### src/rtl/sys_ctrl_pkg.sv
// Shared opcodes, state encodings and command decode helper for the command sequencer.
// The RF addresses of the two ALU operand slots live here as well.
package sys_ctrl_pkg;

  localparam int DEF_DATA_WIDTH = 8;
  localparam int DEF_ADDR_WIDTH = 4;

  localparam logic [7:0] CMD_RF_WR   = 8'hAA;
  localparam logic [7:0] CMD_RF_RD   = 8'hBB;
  localparam logic [7:0] CMD_ALU_OP  = 8'hCC;
  localparam logic [7:0] CMD_ALU_NOP = 8'hDD;

  localparam int unsigned RF_ADDR_A = 0;
  localparam int unsigned RF_ADDR_B = 1;

  typedef enum logic [3:0] {
    ST_IDLE     = 4'd0,
    ST_WR_ADDR  = 4'd1,
    ST_WR_DATA  = 4'd2,
    ST_RD_ADDR  = 4'd3,
    ST_RD_WAIT  = 4'd4,
    ST_OP_A     = 4'd5,
    ST_OP_B     = 4'd6,
    ST_ALU_FUNC = 4'd7,
    ST_ALU_WAIT = 4'd8,
    ST_TX_LO    = 4'd9,
    ST_TX_HI    = 4'd10
  } state_t;

  typedef enum logic [1:0] {
    TXS_IDLE  = 2'd0,
    TXS_OFFER = 2'd1,
    TXS_GAP   = 2'd2
  } tx_state_t;

  // Opcode byte to first state of its command; unknown bytes leave the FSM idle.
  function automatic state_t decode_cmd(input logic [7:0] op);
    state_t st;
    case (op)
      CMD_RF_WR:   st = ST_WR_ADDR;
      CMD_RF_RD:   st = ST_RD_ADDR;
      CMD_ALU_OP:  st = ST_OP_A;
      CMD_ALU_NOP: st = ST_ALU_FUNC;
      default:     st = ST_IDLE;
    endcase
    return st;
  endfunction

endpackage

### src/rtl/sys_ctrl_tx_sender.sv
// Streams one or two bytes of a result word to the UART transmitter, low byte first,
// holding each byte until accepted and leaving one idle cycle between bytes.
import sys_ctrl_pkg::*;

module sys_ctrl_tx_sender #(
  parameter int DATA_WIDTH = DEF_DATA_WIDTH
) (
  input  logic                      clk,
  input  logic                      reset_n,
  input  logic                      start,
  input  logic [2*DATA_WIDTH-1:0]   word,
  input  logic                      two_bytes,
  input  logic                      tx_busy,
  output logic                      tx_valid,
  output logic [DATA_WIDTH-1:0]     tx_data,
  output logic                      lo_sent,
  output logic                      done
);

  tx_state_t             state_r, state_nxt_s;
  logic [DATA_WIDTH-1:0] hi_byte_r, hi_byte_nxt_s;
  logic                  last_r, last_nxt_s;
  logic                  tx_valid_nxt_s;
  logic [DATA_WIDTH-1:0] tx_data_nxt_s;
  logic                  accept_s;

  assign accept_s = (state_r == TXS_OFFER) && !tx_busy;
  assign lo_sent  = accept_s && !last_r;
  assign done     = accept_s && last_r;

  // Next-state and next-output logic for the byte handshake.
  always_comb begin
    state_nxt_s    = state_r;
    hi_byte_nxt_s  = hi_byte_r;
    last_nxt_s     = last_r;
    tx_valid_nxt_s = tx_valid;
    tx_data_nxt_s  = tx_data;
    case (state_r)
      TXS_IDLE: begin
        if (start) begin
          state_nxt_s    = TXS_OFFER;
          tx_valid_nxt_s = 1'b1;
          tx_data_nxt_s  = word[DATA_WIDTH-1:0];
          hi_byte_nxt_s  = word[2*DATA_WIDTH-1:DATA_WIDTH];
          last_nxt_s     = !two_bytes;
        end else begin
          state_nxt_s = TXS_IDLE;
        end
      end
      TXS_OFFER: begin
        if (!tx_busy) begin
          tx_valid_nxt_s = 1'b0;
          state_nxt_s    = last_r ? TXS_IDLE : TXS_GAP;
        end else begin
          state_nxt_s = TXS_OFFER;
        end
      end
      TXS_GAP: begin
        state_nxt_s    = TXS_OFFER;
        tx_valid_nxt_s = 1'b1;
        tx_data_nxt_s  = hi_byte_r;
        last_nxt_s     = 1'b1;
      end
      default: begin
        state_nxt_s    = TXS_IDLE;
        tx_valid_nxt_s = 1'b0;
      end
    endcase
  end

  // State and registered TX outputs.
  always_ff @(posedge clk) begin
    if (!reset_n) begin
      state_r   <= TXS_IDLE;
      hi_byte_r <= {DATA_WIDTH{1'b0}};
      last_r    <= 1'b0;
      tx_valid  <= 1'b0;
      tx_data   <= {DATA_WIDTH{1'b0}};
    end else begin
      state_r   <= state_nxt_s;
      hi_byte_r <= hi_byte_nxt_s;
      last_r    <= last_nxt_s;
      tx_valid  <= tx_valid_nxt_s;
      tx_data   <= tx_data_nxt_s;
    end
  end

endmodule

### src/rtl/sys_ctrl.sv
// Command sequencer: decodes UART byte commands into register-file writes/reads and ALU runs,
// and hands read data or ALU results to the TX sender.
import sys_ctrl_pkg::*;

module sys_ctrl #(
  parameter int DATA_WIDTH = DEF_DATA_WIDTH,
  parameter int ADDR_WIDTH = DEF_ADDR_WIDTH
) (
  input  logic                      clk,
  input  logic                      reset_n,
  input  logic [DATA_WIDTH-1:0]     rx_data,
  input  logic                      rx_valid,
  input  logic [2*DATA_WIDTH-1:0]   alu_result,
  input  logic                      alu_result_valid,
  input  logic [DATA_WIDTH-1:0]     rf_rd_data,
  input  logic                      rf_rd_valid,
  input  logic                      tx_busy,
  output logic                      alu_enable,
  output logic [3:0]                alu_function,
  output logic [ADDR_WIDTH-1:0]     rf_addr,
  output logic                      rf_wr_en,
  output logic                      rf_rd_en,
  output logic [DATA_WIDTH-1:0]     rf_wr_data,
  output logic [DATA_WIDTH-1:0]     tx_data,
  output logic                      tx_valid
);

  localparam int RW = 2 * DATA_WIDTH;

  state_t                state_r, state_nxt_s;
  logic                  start_pending_r, start_pending_nxt_s;
  logic [RW-1:0]         result_r, result_nxt_s;
  logic                  alu_enable_nxt_s;
  logic [3:0]            alu_function_nxt_s;
  logic [ADDR_WIDTH-1:0] rf_addr_nxt_s;
  logic                  rf_wr_en_nxt_s;
  logic                  rf_rd_en_nxt_s;
  logic [DATA_WIDTH-1:0] rf_wr_data_nxt_s;
  logic                  tx_start_s;
  logic                  tx_two_s;
  logic                  tx_lo_sent_s;
  logic                  tx_done_s;

  // Command decode and sequencing; every strobe defaults low so it lasts one cycle.
  always_comb begin
    state_nxt_s         = state_r;
    start_pending_nxt_s = start_pending_r;
    result_nxt_s        = result_r;
    alu_enable_nxt_s    = 1'b0;
    alu_function_nxt_s  = alu_function;
    rf_addr_nxt_s       = rf_addr;
    rf_wr_en_nxt_s      = 1'b0;
    rf_rd_en_nxt_s      = 1'b0;
    rf_wr_data_nxt_s    = rf_wr_data;
    tx_start_s          = 1'b0;
    tx_two_s            = 1'b0;
    case (state_r)
      ST_IDLE: begin
        if (rx_valid) begin
          state_nxt_s = decode_cmd(rx_data[7:0]);
        end else begin
          state_nxt_s = ST_IDLE;
        end
      end
      ST_WR_ADDR: begin
        if (rx_valid) begin
          rf_addr_nxt_s = rx_data[ADDR_WIDTH-1:0];
          state_nxt_s   = ST_WR_DATA;
        end else begin
          state_nxt_s = ST_WR_ADDR;
        end
      end
      ST_WR_DATA: begin
        if (rx_valid) begin
          rf_wr_data_nxt_s = rx_data;
          rf_wr_en_nxt_s   = 1'b1;
          state_nxt_s      = ST_IDLE;
        end else begin
          state_nxt_s = ST_WR_DATA;
        end
      end
      ST_RD_ADDR: begin
        if (rx_valid) begin
          rf_addr_nxt_s  = rx_data[ADDR_WIDTH-1:0];
          rf_rd_en_nxt_s = 1'b1;
          state_nxt_s    = ST_RD_WAIT;
        end else begin
          state_nxt_s = ST_RD_ADDR;
        end
      end
      ST_RD_WAIT: begin
        if (rf_rd_valid) begin
          result_nxt_s = {{DATA_WIDTH{1'b0}}, rf_rd_data};
          tx_start_s   = 1'b1;
          tx_two_s     = 1'b0;
          state_nxt_s  = ST_TX_LO;
        end else begin
          state_nxt_s = ST_RD_WAIT;
        end
      end
      ST_OP_A: begin
        if (rx_valid) begin
          rf_addr_nxt_s    = ADDR_WIDTH'(RF_ADDR_A);
          rf_wr_data_nxt_s = rx_data;
          rf_wr_en_nxt_s   = 1'b1;
          state_nxt_s      = ST_OP_B;
        end else begin
          state_nxt_s = ST_OP_A;
        end
      end
      ST_OP_B: begin
        if (rx_valid) begin
          rf_addr_nxt_s    = ADDR_WIDTH'(RF_ADDR_B);
          rf_wr_data_nxt_s = rx_data;
          rf_wr_en_nxt_s   = 1'b1;
          state_nxt_s      = ST_ALU_FUNC;
        end else begin
          state_nxt_s = ST_OP_B;
        end
      end
      ST_ALU_FUNC: begin
        if (rx_valid) begin
          alu_function_nxt_s  = rx_data[3:0];
          start_pending_nxt_s = 1'b1;
          state_nxt_s         = ST_ALU_WAIT;
        end else begin
          state_nxt_s = ST_ALU_FUNC;
        end
      end
      // The start pulse trails the opcode update by one cycle so the ALU sees a settled function.
      ST_ALU_WAIT: begin
        if (start_pending_r) begin
          alu_enable_nxt_s    = 1'b1;
          start_pending_nxt_s = 1'b0;
          state_nxt_s         = ST_ALU_WAIT;
        end else if (alu_result_valid) begin
          result_nxt_s = alu_result;
          tx_start_s   = 1'b1;
          tx_two_s     = 1'b1;
          state_nxt_s  = ST_TX_LO;
        end else begin
          state_nxt_s = ST_ALU_WAIT;
        end
      end
      ST_TX_LO: begin
        if (tx_done_s) begin
          state_nxt_s = ST_IDLE;
        end else if (tx_lo_sent_s) begin
          state_nxt_s = ST_TX_HI;
        end else begin
          state_nxt_s = ST_TX_LO;
        end
      end
      ST_TX_HI: begin
        if (tx_done_s) begin
          state_nxt_s = ST_IDLE;
        end else begin
          state_nxt_s = ST_TX_HI;
        end
      end
      default: begin
        state_nxt_s         = ST_IDLE;
        start_pending_nxt_s = 1'b0;
      end
    endcase
  end

  // State, result and registered RF/ALU outputs.
  always_ff @(posedge clk) begin
    if (!reset_n) begin
      state_r         <= ST_IDLE;
      start_pending_r <= 1'b0;
      result_r        <= {RW{1'b0}};
      alu_enable      <= 1'b0;
      alu_function    <= 4'd0;
      rf_addr         <= {ADDR_WIDTH{1'b0}};
      rf_wr_en        <= 1'b0;
      rf_rd_en        <= 1'b0;
      rf_wr_data      <= {DATA_WIDTH{1'b0}};
    end else begin
      state_r         <= state_nxt_s;
      start_pending_r <= start_pending_nxt_s;
      result_r        <= result_nxt_s;
      alu_enable      <= alu_enable_nxt_s;
      alu_function    <= alu_function_nxt_s;
      rf_addr         <= rf_addr_nxt_s;
      rf_wr_en        <= rf_wr_en_nxt_s;
      rf_rd_en        <= rf_rd_en_nxt_s;
      rf_wr_data      <= rf_wr_data_nxt_s;
    end
  end

  sys_ctrl_tx_sender #(
    .DATA_WIDTH (DATA_WIDTH)
  ) u_tx_sender (
    .clk       (clk),
    .reset_n   (reset_n),
    .start     (tx_start_s),
    .word      (result_nxt_s),
    .two_bytes (tx_two_s),
    .tx_busy   (tx_busy),
    .tx_valid  (tx_valid),
    .tx_data   (tx_data),
    .lo_sent   (tx_lo_sent_s),
    .done      (tx_done_s)
  );

endmodule
### config.mk
export PLATFORM = asap7
export DESIGN_NAME = sys_ctrl
export DESIGN_NICKNAME = d
export VERILOG_FILES = /design/src/rtl/sys_ctrl_pkg.sv /design/src/rtl/sys_ctrl_tx_sender.sv /design/src/rtl/sys_ctrl.sv
export SDC_FILE = /design/constraint.sdc
export NUM_CORES = 1
export LEC_CHECK = 0
export ABC_AREA = 0
export BUFFER_PORTS_ARGS = -buffer_cell BUFx2_ASAP7_75t_R
export CORE_MARGIN = 1
export CORE_UTILIZATION = 57
export CORNER = WC
export CTS_CLUSTER_DIAMETER = 25
export CTS_CLUSTER_SIZE = 12
export DETAILED_ROUTE_END_ITERATION = 8
export PLACE_DENSITY = 0.78
export SLEW_MARGIN = 10
export SYNTH_ARGS = -nofsm -noshare
export SYNTH_HDL_FRONTEND = slang
export SYNTH_HIERARCHICAL = 1
export SYNTH_MINIMUM_KEEP_SIZE = 0
export SYNTH_SLANG_ARGS = --single-unit
export TNS_END_PERCENT = 1
### constraint.sdc
# times in ps, capacitances in fF
create_clock -name clk -period 524 [get_ports clk]
set_input_delay 52.4 -clock clk [delete_from_list [all_inputs] [get_ports clk]]
set_output_delay 52.4 -clock clk [all_outputs]
set_load 1 [all_outputs]
# Word level (Yosys, flattened, before mapping)
# Index checks and enable logic that the tools add are counted.
[word_totals] in_bits=38 word_cells=103 regBits=60 output_inout_bits=28
[classes] n_reduce_logical=23 n_mux=43 bitwise=1 n_eq_ne=22
[ops] operator="16-bit two-way mux" n=3
[ops] operator="4-bit one-hot mux with 11 select lines" n=1
[ops] operator="8-bit equality test (second input constant)" n=4
[ops] operator="4-bit two-way mux" n=8
[ops] operator="16-bit one-hot mux with 2 select lines" n=1
[ops] operator="2-bit AND reduction" n=9
[ops] operator="4-bit by 3-bit equality test with 1-bit output (second input constant)" n=4
[ops] operator="8-bit one-hot mux with 2 select lines" n=1
[ops] operator="1-bit two-way mux" n=14
[ops] operator="4-bit equality test (second input constant)" n=3
[ops] operator="2-bit two-way mux" n=6
[ops] operator="3-bit one-hot mux with 4 select lines" n=1
[ops] operator="4-bit one-hot mux with 3 select lines" n=1
[ops] operator="2-bit != test (second input constant)" n=5
[ops] operator="9-bit OR reduction" n=1
[ops] operator="4-bit by 2-bit equality test with 1-bit output (second input constant)" n=2
[ops] operator="8-bit two-way mux" n=1
[ops] operator="1-bit one-hot mux with 2 select lines" n=3
[ops] operator="2-bit one-hot mux with 3 select lines" n=1
[ops] operator="4-bit by 1-bit equality test with 1-bit output (second input constant)" n=1
[ops] operator="4-bit zero test" n=1
[ops] operator="4-bit AND reduction" n=1
[ops] operator="1-bit logical AND" n=3
[ops] operator="1-bit zero test" n=3
[ops] operator="other kinds (11)" n=11

# Longest topological paths before layout
# Gate-level depths: netlist of the first run.
[depth] ltp_word=6 ltp_mapped=11 ltp_nobuf=8

# Cells and area by module
# The synthesis of the first run kept the hierarchy.
[by_module_without_submodules] mod="sys_ctrl" area_each_um2=30.137 n_inst=1 cells_per_inst=247
[by_module_without_submodules] mod="sys_ctrl_tx_sender" area_each_um2=16.898 n_inst=1 cells_per_inst=137

# Least setup slack after synthesis of the first run
# No wires, ideal clock.
[synth_path] kind="register to register" startpoint="register state_r[0] (netlist name)" endpoint="register u_tx_sender.hi_byte_r[6]" required_time_ps=497.2 period_less_slack_ps=504.7 n_path_buf=4 path_slack_ps=19.3 stages_incl_launch_ff=12 arrival_ps=477.8 path_cell_list="DFFHQNx1 > BUFx4f > AND2x2 > AND4x2 > NOR2x2 > INVx1 > BUFx6f > NAND3x2 > BUFx6f > NAND2x1 > OA211x2 > BUFx6f"
[synth_lines] item="end signal: assignment" line_no="sys_ctrl_tx_sender.sv:75" text="hi_byte_r <= {DATA_WIDTH{1'b0}};"
[synth_lines] item="end signal: assignment" line_no="sys_ctrl_tx_sender.sv:81" text="hi_byte_r <= hi_byte_nxt_s;"
[synth_lines] item="end: declaration" line_no="sys_ctrl_tx_sender.sv:21" text="logic [DATA_WIDTH-1:0] hi_byte_r, hi_byte_nxt_s;"

==> run_results.csv, run 1 <==
group,metric,value,unit
grt,grt_use_total,0.0840,
route,drcViolationCount,0,
layout,nets,471,
critical_path,end_kind,"register",
timing,setup_tns,0,ps
synth,synth_seq_cells,60,
timing,hold_viol,0,
cts,root_buffer,"BUFx2",
route,vias,3189,
route,post_drt_wl_per_cell,1.63,um
critical_path,arrival,556,ps
power_and_ir_drop,p_leak,775,nW
power_and_ir_drop,vdd_ir_drop_max,1.33,mV
die,die_x,11.1,um
route,drt.antenna.violating_nets,0,
cts,clk_pin_slew,45,ps
critical_path,crit_required,592,ps
cts,clock_latency,91,ps
hold_path,hold_depth,3,
power_and_ir_drop,power_density,3620,mW/mm2
route,via_per_inst,6.33,
grt,grt_max_degree,32,
timing,slew_headroom,0.307,
synth,ys_seq_area_frac,0.372,
hold_path,min_path_type,"input port to register",
layout,antennaDiodeCount,0,
synth,netlist_instances,384,
timing,tightest_slew,222,ps
job,cap_violations,0,
synth,syn-cell-area,47.0,um2
layout,n_fill_cell,439,
grt,overflow,0,
route,firstDrtPassIters,3,
synth,synth_area_per_cell,0.122,um2
cts,cts_post_setup_buffers_inserted,0,
die,dieArea,123,um2
die,fp.dieH,11.1,um
grt,first_global_vias,2975,
route,drtIter0Drc,57,
synth,synth.distinct_cells,33,
cts,cts-htree-levels,3,
synth,ys_warn_count,33,
place,place_area,51.1,um2
critical_path,worstSetupStartpointType,"register",
timing,fmax,2.05,GHz
layout,drive_above_1_share,0.429,
synth,async_flop_share,0,
timing,clock_skew,8.37,ps
timing,finalCriticalPeriod,488,ps
synth,synth_fp_nets,422,
place,hpwl,613,um
place,gp_congestion,0.534,
route,drt-total-wl,821,um
timing,rsz0062_at_grt,"false",
layout,final_area,52.9,um2
timing,setup_viol_count_final,0,
cts,cts_tree,"done",
die,core_area,80.4,um2
timing,finalCritPeriodShare,0.932,
cts,cts_buffers,9,
critical_path,critPathKind,"register to register",
layout,areaGrowthSynthToFinish,12.5,%
critical_path,crit_fanout,18,
critical_path,rr_worst_depth,8,
grt,grt_pass1_wl,1340,um
cts,cts.path.max_buffers,2,
cts,clkSinkCount,60,
die,row_count,33,
die,start_util,0.585,
synth,ys.flop_type,"DFFHQNx1",
timing,slew_violations,0,
place,portBuffers,65,
run_status,outcome,"complete, no violations",
die,num_io_pins,66,
==> state kept, by name, indices dropped and copies added, names as in the netlist <==
register,count
result_r,16
alu_function,4
state_r,4
rf_wr_en,1
rf_addr,4
u_tx_sender/state_r,2
u_tx_sender/last_r,1
u_tx_sender/tx_valid,1
alu_enable,1
rf_wr_data,8
u_tx_sender/hi_byte_r,8
u_tx_sender/tx_data,8
start_pending_r,1
rf_rd_en,1
==> layer usage <==
metal	vias up	GRT usage	routed length (um)
M6	0	0	0
M5	0	0.0375	36
M1	1350	-	-
M4	39	0.0312	78
M7	-	0	0
M2	1642	0.199	355
M3	158	0.147	351
==> power by group <==
group / internal (mW) / switching (mW) / leakage [nW] / total (mW)
clock: 0.0375 / 0.0375 / 26.2 / 0.0751
sequential: 0.106 / 0.000117 / 151 / 0.106
combinational: 0.00464 / 0.00483 / 598 / 0.0101
total: 0.148 / 0.0425 / 775 / 0.192
==> final timing paths <==
| kind | slack, ps | startpoint | to |
|---|---|---|---|
| worst min-delay path | 9 | tx_busy | u_tx_sender/state_r[1] |
| worst max register to register | 36 | state_r[1] | u_tx_sender/hi_byte_r[4] |
| worst max-delay path | 36 | state_r[1] | u_tx_sender/hi_byte_r[4] |
| worst min register to register | 86 | rf_addr[0] | rf_addr[0] |
==> cell usage in the layout (no fill, tap or decap), types with 2 or more instances in the layout <==
cell	n
AND2x2	12
AND2x4	9
AND3x1	28
AND4x1	7
AND4x2	2
AND5x1	2
AO21x1	14
AO21x2	2
AO22x1	9
AO22x2	8
AO32x1	2
AOI211x1	3
BUFx10	3
BUFx2	88
DFFHQNx1	59
INVx1	72
INVx3	2
NAND2x1	20
NOR2x1	22
OA211x2	23
OA21x2	21
OA31x2	8
OR3x1	8
OR4x1	2
==> cells by family after synthesis <==
kind of cell | Yosys count | share of synthesized area
adder cells (fa/ha/maj) | 1 | 0.00279
flip-flops | 60 | 0.372
AND/OR/NAND/NOR | 115 | 0.236
XOR/XNOR | 1 | 0.00341
buffers and inverters | 115 | 0.145
AO/OA/AOI/OAI | 92 | 0.241
==> what timing repair did <==
| action | in CTS | in global routing |
|---|---|---|
| hold endpoints to repair | 0 | 3 |
| hold buffers | 0 | 3 |
| resized for setup | 0 | 0 |
==> cell usage after synthesis (9+ instances only) <==
cell / count / area share
AO21x1: 14 / 0.026
BUFx2: 31 / 0.048
INVx1: 72 / 0.067
AND2x4: 9 / 0.028
AND2x2: 12 / 0.022
AND3x1: 28 / 0.052
DFFHQNx1: 60 / 0.37
OA211x2: 23 / 0.057
AO22x1: 9 / 0.025
NOR2x1: 22 / 0.041
NAND2x1: 20 / 0.037
OA21x2: 21 / 0.046
==> area by class of cell <==
type                       count  area [um2]  share of cell area
timing repair buffer          80        5.95               0.112
clock inverter                 2       0.146             0.00275
inverter                      73        3.21              0.0606
multi-input combinational    209        22.7               0.429
clock buffer                  14        1.46              0.0275
tap                           66        1.92              0.0364
sequential                    60        17.5               0.331
==> metrics by stage <==
step                      hold WS [ps]  utilization  total power [mW]  setup WS [ps]  std cells
after floorplan                   75.9            -             0.116           19.3        384
after global placement            85.6        0.636             0.121           61.1        485
after detailed placement          87.1        0.636             0.121           47.2        485
after CTS                         1.86        0.656             0.192           39.3        501
after global routing             0.745        0.659             0.196           15.8        504
final                             9.37        0.659             0.192           35.7        504
==> critical path, stage by stage, from the launching register on <==
cell      delay (ps)
DFFHQNx1         103
AND2x2            46
AND4x2            79
NOR2x2            24
INVx1             24
BUFx5             57
NAND3x2           50
NAND2x1           33
OA211x2           43
(Power assumes the default switching activity.)
==> run 2: changes to the inputs <==
--- a/config.mk
+++ b/config.mk
@@ -8,16 +8,14 @@
 export ABC_AREA = 0
 export BUFFER_PORTS_ARGS = -buffer_cell BUFx2_ASAP7_75t_R
 export CORE_MARGIN = 1
-export CORE_UTILIZATION = 57
+export CORE_UTILIZATION = 54
 export CORNER = WC
 export CTS_CLUSTER_DIAMETER = 25
 export CTS_CLUSTER_SIZE = 12
 export DETAILED_ROUTE_END_ITERATION = 8
-export PLACE_DENSITY = 0.78
+export PLACE_DENSITY = 0.77
 export SLEW_MARGIN = 10
 export SYNTH_ARGS = -nofsm -noshare
 export SYNTH_HDL_FRONTEND = slang
-export SYNTH_HIERARCHICAL = 1
-export SYNTH_MINIMUM_KEEP_SIZE = 0
 export SYNTH_SLANG_ARGS = --single-unit
-export TNS_END_PERCENT = 1
+export TNS_END_PERCENT = 10
==> run_results.csv, run 2 <==
group,metric,value,unit
synth,netlist_top_cells_count,"51 x INVx1, 46 x DFFHQNx1, 26 x BUFx2",
cts,cts.path.max_buffers,2,
cts,clkSinkCount,46,
place,place_area,39.4,um2
synth,syn-cell-area,35.6,um2
timing,finalCriticalPeriod,448,ps
critical_path,critPathKind,"register to register",
run_status,outcome,"complete, no violations",
die,start_util,0.566,
layout,n_fill_cell,345,
job,cap_violations,0,
synth,synth_area_per_cell,0.122,um2
cts,clk_pin_slew,68,ps
die,num_io_pins,66,
critical_path,r2r_end,"u_tx_sender.hi_byte_r[2]",
route,drcViolationCount,0,
cts,clock_latency,84,ps
critical_path,rr_worst_depth,4,
place,dp_cells,382,
timing,finalCritPeriodShare,0.854,
synth,yosysMostFrequentCell,"INVx1",
synth,ys_seq_area_frac,0.376,
place,gp_congestion,0.534,
grt,first_global_vias,2466,
route,route.m4.wl,66,um
grt,grt_pass1_wl,1060,um
timing,fmax,2.23,GHz
route,via_per_inst,6.66,
cts,cts_post_setup_buffers_inserted,0,
synth,synth_top_area_share,0.376,
timing,hold_viol,0,
place,portBuffers,65,
layout,multiInputGateArea,16.9,um2
critical_path,endpoint,"u_tx_sender.hi_byte_r[2]",
timing,slew_headroom,0.307,
timing,setup_viol_count_final,0,
layout,instances_no_fill,392,
power_and_ir_drop,power_density,3530,mW/mm2
cts,cts_buffers,5,
route,routed-wl-m3,285,um
die,die_x,10.1,um
timing,tightest_slew,222,ps
power_and_ir_drop,p_leak,563,nW
cts,cts-htree-levels,2,
synth,ys.flop_type,"DFFHQNx1",
critical_path,worstSetupStartpointType,"register",
synth,ys_warn_count,1,
grt,grt_max_degree,41,
route,post_drt_wl_per_cell,1.68,um
critical_path,crit_required,586,ps
timing,layout_setup_ws,76.4,ps
layout,final_cell_mix,"78 x BUFx2, 51 x INVx1, 46 x DFFHQNx1",
layout,nets,371,
critical_path,arrival,510,ps
place,post-place-ws,89.3,ps
layout,reg_top3,"rf_wr_data (8), u_tx_sender.hi_byte_r (8), u_tx_sender.tx_data (8)",
synth,synth_area_leaders,"DFFHQNx1 38%, INVx1 6.3%, OA211x2 6.2%",
route,drt-total-wl,659,um
synth,synth_area_leader_cell,"DFFHQNx1",
layout,final_common_cell,"BUFx2",
die,dieArea,102,um2
layout,drive_above_1_share,0.425,
die,row_count,29,
grt,grt_use_total,0.0806,
synth,synth_fp_nets,329,
layout,final_area,40.5,um2
power_and_ir_drop,vdd_ir_drop_max,1.32,mV
grt,overflow,0,
critical_path,r2r_slack,76,ps
synth,netlist_instances,291,
synth,async_flop_share,0,
layout,antennaDiodeCount,0,
timing,slew_violations,0,
place,hpwl,488,um
die,fp.dieH,10.1,um
timing,rsz0062_at_grt,"false",
route,vias,2609,
timing,clock_skew,9.09,ps
die,core_area,63.0,um2
cts,root_buffer,"BUFx2",
critical_path,critPathLaunch,"state_r[2]",
hold_path,min_path_type,"input port to register",
route,firstDrtPassIters,3,
synth,synth_seq_cells,46,
synth,synth.distinct_cells,34,
route,drtIter0Drc,70,
timing,setup_tns,0,ps
route,drt.antenna.violating_nets,0,
cts,cts_tree,"done",
route,drt-m2-wl,255,um
layout,areaGrowthSynthToFinish,13.5,%
cts,post_cts_resized,0,
critical_path,crit_fanout,21,
layout,regArea,13.4,um2
critical_path,reg2reg_from,"state_r[2]",
critical_path,end_kind,"register",
-- run 2: changes by cell type after synthesis, sizes merged, moves of 6 or more --
cell | before | now
INV | 73 | 51
DFFHQN | 60 | 46
OA21 | 21 | 7
AND3 | 28 | 16
NOR2 | 23 | 11
AO21 | 16 | 9
OA31 | 8 | 1
AO22 | 17 | 11
AO32 | 2 | 8
-- run 2: cell type report --
cell class / count / area share
inverter: 51 / 0.0551
multi-input combinational: 157 / 0.418
tap: 58 / 0.0418
clock buffer: 7 / 0.0216
sequential: 46 / 0.332
timing repair buffer: 72 / 0.130
clock inverter: 1 / 0.00180
-- run 2: worst max-delay path: stages (launching register included) --
cell      delay (ps)
DFFHQNx1         140
AND5x2            93
OAI21x1           92
AO32x1            67
AND2x2            31
-- run 2: how the worst min path moves through the flow --
stage / to / cells after the start / startpoint / slack (ps)
after floorplan: rf_rd_en / 1 / rx_valid / 58
after detailed placement: u_tx_sender.state_r[1] / 1 / u_tx_sender.last_r / 98
after global routing: rf_wr_data[6] / 2 / rx_data[6] / 2
final: rf_wr_data[5] / 2 / rx_data[5] / 11
after global placement: u_tx_sender.state_r[1] / 1 / u_tx_sender.last_r / 100
after CTS: rf_rd_en / 2 / rx_valid / 3
-- run 2: per-layer routing --
| layer | up-vias | track usage | part of all wire |
|---|---|---|---|
| M7 | - | 0 | 0 |
| M5 | 0 | 0.0380 | 0.077 |
| M1 | 1053 | - | - |
| M4 | 54 | 0.0312 | 0.10 |
| M3 | 163 | 0.148 | 0.43 |
| M2 | 1339 | 0.179 | 0.39 |
| M6 | 0 | 0 | 0 |
-- run 2: repair_timing --
item                                    CTS  global route
endpoints found under the hold margin     0             2
hold buffers                              0             2
endpoints found under the setup margin    0             0
-- run 2: power by group --
part	internal, mW	switching (mW)
sequential	0.0815	0.000126
combinational	0.00483	0.00434
clock	0.0248	0.0265
total	0.111	0.0310
-- run 2: metrics by stage --
step	power [mW]	hold WS, ps	util
floorplan	0.0900	57.8	-
global placement	0.0947	99.8	0.625
detailed placement	0.0947	97.7	0.625
CTS	0.143	2.95	0.640
global route	0.146	1.62	0.642
finish	0.143	10.5	0.642
-- run 2: logic make-up after synthesis --
family / Yosys count / synth area share
buf+inv: 88 / 0.149
simple gates: 85 / 0.223
compound gates: 69 / 0.239
xor+xnor: 3 / 0.0135
flops: 46 / 0.376
==> run 3: changes to the inputs <==
--- a/config.mk
+++ b/config.mk
@@ -8,12 +8,13 @@
 export ABC_AREA = 0
 export BUFFER_PORTS_ARGS = -buffer_cell BUFx2_ASAP7_75t_R
 export CORE_MARGIN = 1
-export CORE_UTILIZATION = 54
+export CORE_UTILIZATION = 56
 export CORNER = WC
+export CTS_BUF_LIST = BUFx8_ASAP7_75t_R
 export CTS_CLUSTER_DIAMETER = 25
 export CTS_CLUSTER_SIZE = 12
 export DETAILED_ROUTE_END_ITERATION = 8
-export PLACE_DENSITY = 0.77
+export PLACE_DENSITY = 0.79
 export SLEW_MARGIN = 10
 export SYNTH_ARGS = -nofsm -noshare
 export SYNTH_HDL_FRONTEND = slang
==> run_results.csv, run 3 (synthesis gave the netlist of run 2 again) <==
group,metric,value,unit
run_status,outcome,"complete, no violations",
layout,reg_top3,"rf_wr_data (8), u_tx_sender.hi_byte_r (8), u_tx_sender.tx_data (8)",
timing,clock_skew,4.02,ps
layout,final_common_cell,"BUFx2",
grt,grt_pass1_wl,1040,um
critical_path,r2r_end,"u_tx_sender.hi_byte_r[0]",
route,drcViolationCount,0,
power_and_ir_drop,cellInternalPower,114,uW
power_and_ir_drop,clock_power_share,0.377,
layout,final_cell_mix,"70 x BUFx2, 51 x INVx1, 46 x DFFHQNx1",
route,vias,2586,
timing,setup_tns,0,ps
layout,regArea,13.4,um2
timing,finalCriticalPeriod,443,ps
timing,tightest_slew,222,ps
layout,antennaDiodeCount,0,
layout,n_fill_cell,354,
power_and_ir_drop,power_density,3630,mW/mm2
die,start_util,0.573,
hold_path,min_from,"rx_valid",
die,row_count,29,
timing,setup_viol_count_final,0,
critical_path,crit_required,588,ps
power_and_ir_drop,p_leak,564,nW
grt,overflow,0,
cts,cts-htree-levels,2,
cts,clkSinkCount,46,
die,core_area,62.2,um2
critical_path,rr_worst_depth,5,
route,drtIter0Drc,65,
critical_path,crit_fanout,13,
place,gp_congestion,0.540,
cts,clk_pin_slew,27,ps
cts,root_buffer,"BUFx8",
route,firstDrtPassIters,4,
hold_path,hold_end,"rf_rd_en",
cts,clock_latency,69,ps
timing,slew_violations,0,
die,fp.dieH,9.98,um
critical_path,r2r_slack,81,ps
timing,finalCritPeriodShare,0.845,
layout,nets,369,
grt,grt_max_degree,41,
die,num_io_pins,66,
layout,drive_above_1_share,0.422,
die,die_x,9.98,um
job,cap_violations,0,
cts,cts_post_setup_buffers_inserted,0,
cts,post_cts_resized,0,
grt,first_global_vias,2410,
critical_path,critPathKind,"register to register",
power_and_ir_drop,p_seq_frac,0.559,
die,dieArea,99.5,um2
layout,multiInputGateArea,16.9,um2
hold_path,min_path_type,"input port to register",
cts,cts.path.max_buffers,2,
timing,hold_viol,0,
cts,ctsHoldBuffers,0,
timing,fmax,2.26,GHz
route,via_per_inst,6.63,
power_and_ir_drop,power.share.switching,0.219,
hold_path,hold_depth,2,
cts,cts_buffers,5,
route,drt.antenna.violating_nets,0,
layout,areaGrowthSynthToFinish,13.6,%
critical_path,arrival,507,ps
timing,slew_headroom,0.307,
cts,cts_tree,"done",
route,drt-total-wl,641,um
place,portBuffers,65,
power_and_ir_drop,vdd_ir_drop_max,1.20,mV
timing,rsz0062_at_grt,"false",
critical_path,reg2reg_from,"state_r[2]",
layout,post-route-util,0.651,
route,post_drt_wl_per_cell,1.64,um
critical_path,end_kind,"register",
place,hpwl,483,um
power_and_ir_drop,combPwrFrac,0.064,
grt,grt_use_total,0.0800,
critical_path,worstSetupStartpointType,"register",
power_and_ir_drop,netSwitchingPower,32.2,uW
[run 3: how the worst max path moves through the flow]
| stage | start | end | cells past startpoint |
|---|---|---|---|
| after CTS | state_r[2] | u_tx_sender.hi_byte_r[0] | 5 |
| after detailed placement | state_r[2] | u_tx_sender.hi_byte_r[0] | 5 |
| after global placement | state_r[1] | u_tx_sender.hi_byte_r[2] | 5 |
| final | state_r[2] | u_tx_sender.hi_byte_r[0] | 5 |
| after global routing | state_r[2] | u_tx_sender.hi_byte_r[1] | 5 |
| after floorplan | state_r[1] | rf_wr_data[7] | 9 |
[run 3: through the flow]
| stage | power, mW | std cells | setup WS [ps] | hold WS, ps | instance area (um2) |
|---|---|---|---|---|---|
| after floorplan | 0.0900 | 291 | 122 | 57.8 | 35.6 |
| after global routing | 0.151 | 390 | 65.7 | 25.2 | 40.5 |
| after CTS | 0.148 | 390 | 81.8 | 25.3 | 40.5 |
| after detailed placement | 0.0946 | 382 | 86.2 | 96.9 | 39.4 |
| after global placement | 0.0946 | 382 | 101 | 99.7 | 39.4 |
| final | 0.147 | 390 | 81.2 | 27.2 | 40.5 |
[run 3: cell type report]
class                           count  area share
Clock inverter                      3     0.00612
Inverter                           51      0.0551
Sequential cell                    46       0.331
Timing Repair Buffer               70       0.126
Tap cell                           58      0.0418
Multi-Input combinational cell    157       0.418
Clock buffer                        5      0.0216
[run 3: worst max-delay path, cell delays in order, from the launching register on]
cell,delay (ps)
DFFHQNx1,106
INVx1,56
AND4x2,100
OAI21x1,71
AO32x1,70
AND2x2,31
[run 3: power by group through the flow]
stage	Sequential, mW	Combinational [mW]	Clock [mW]
detailed placement	0.0853	0.00935	0
floorplan	0.0852	0.00477	0
CTS	0.0823	0.00937	0.0564
finish	0.0823	0.00936	0.0555
global route	0.0822	0.00985	0.0589
global placement	0.0853	0.00936	0
[run 3: routing by layer]
metal  wire, um  track usage  up-vias
M3          290        0.144      178
M5           47       0.0446        0
M6            0            0        0
M1            -            -     1049
M4           68       0.0275       58
M2          234        0.178     1301
M7            0            0        -
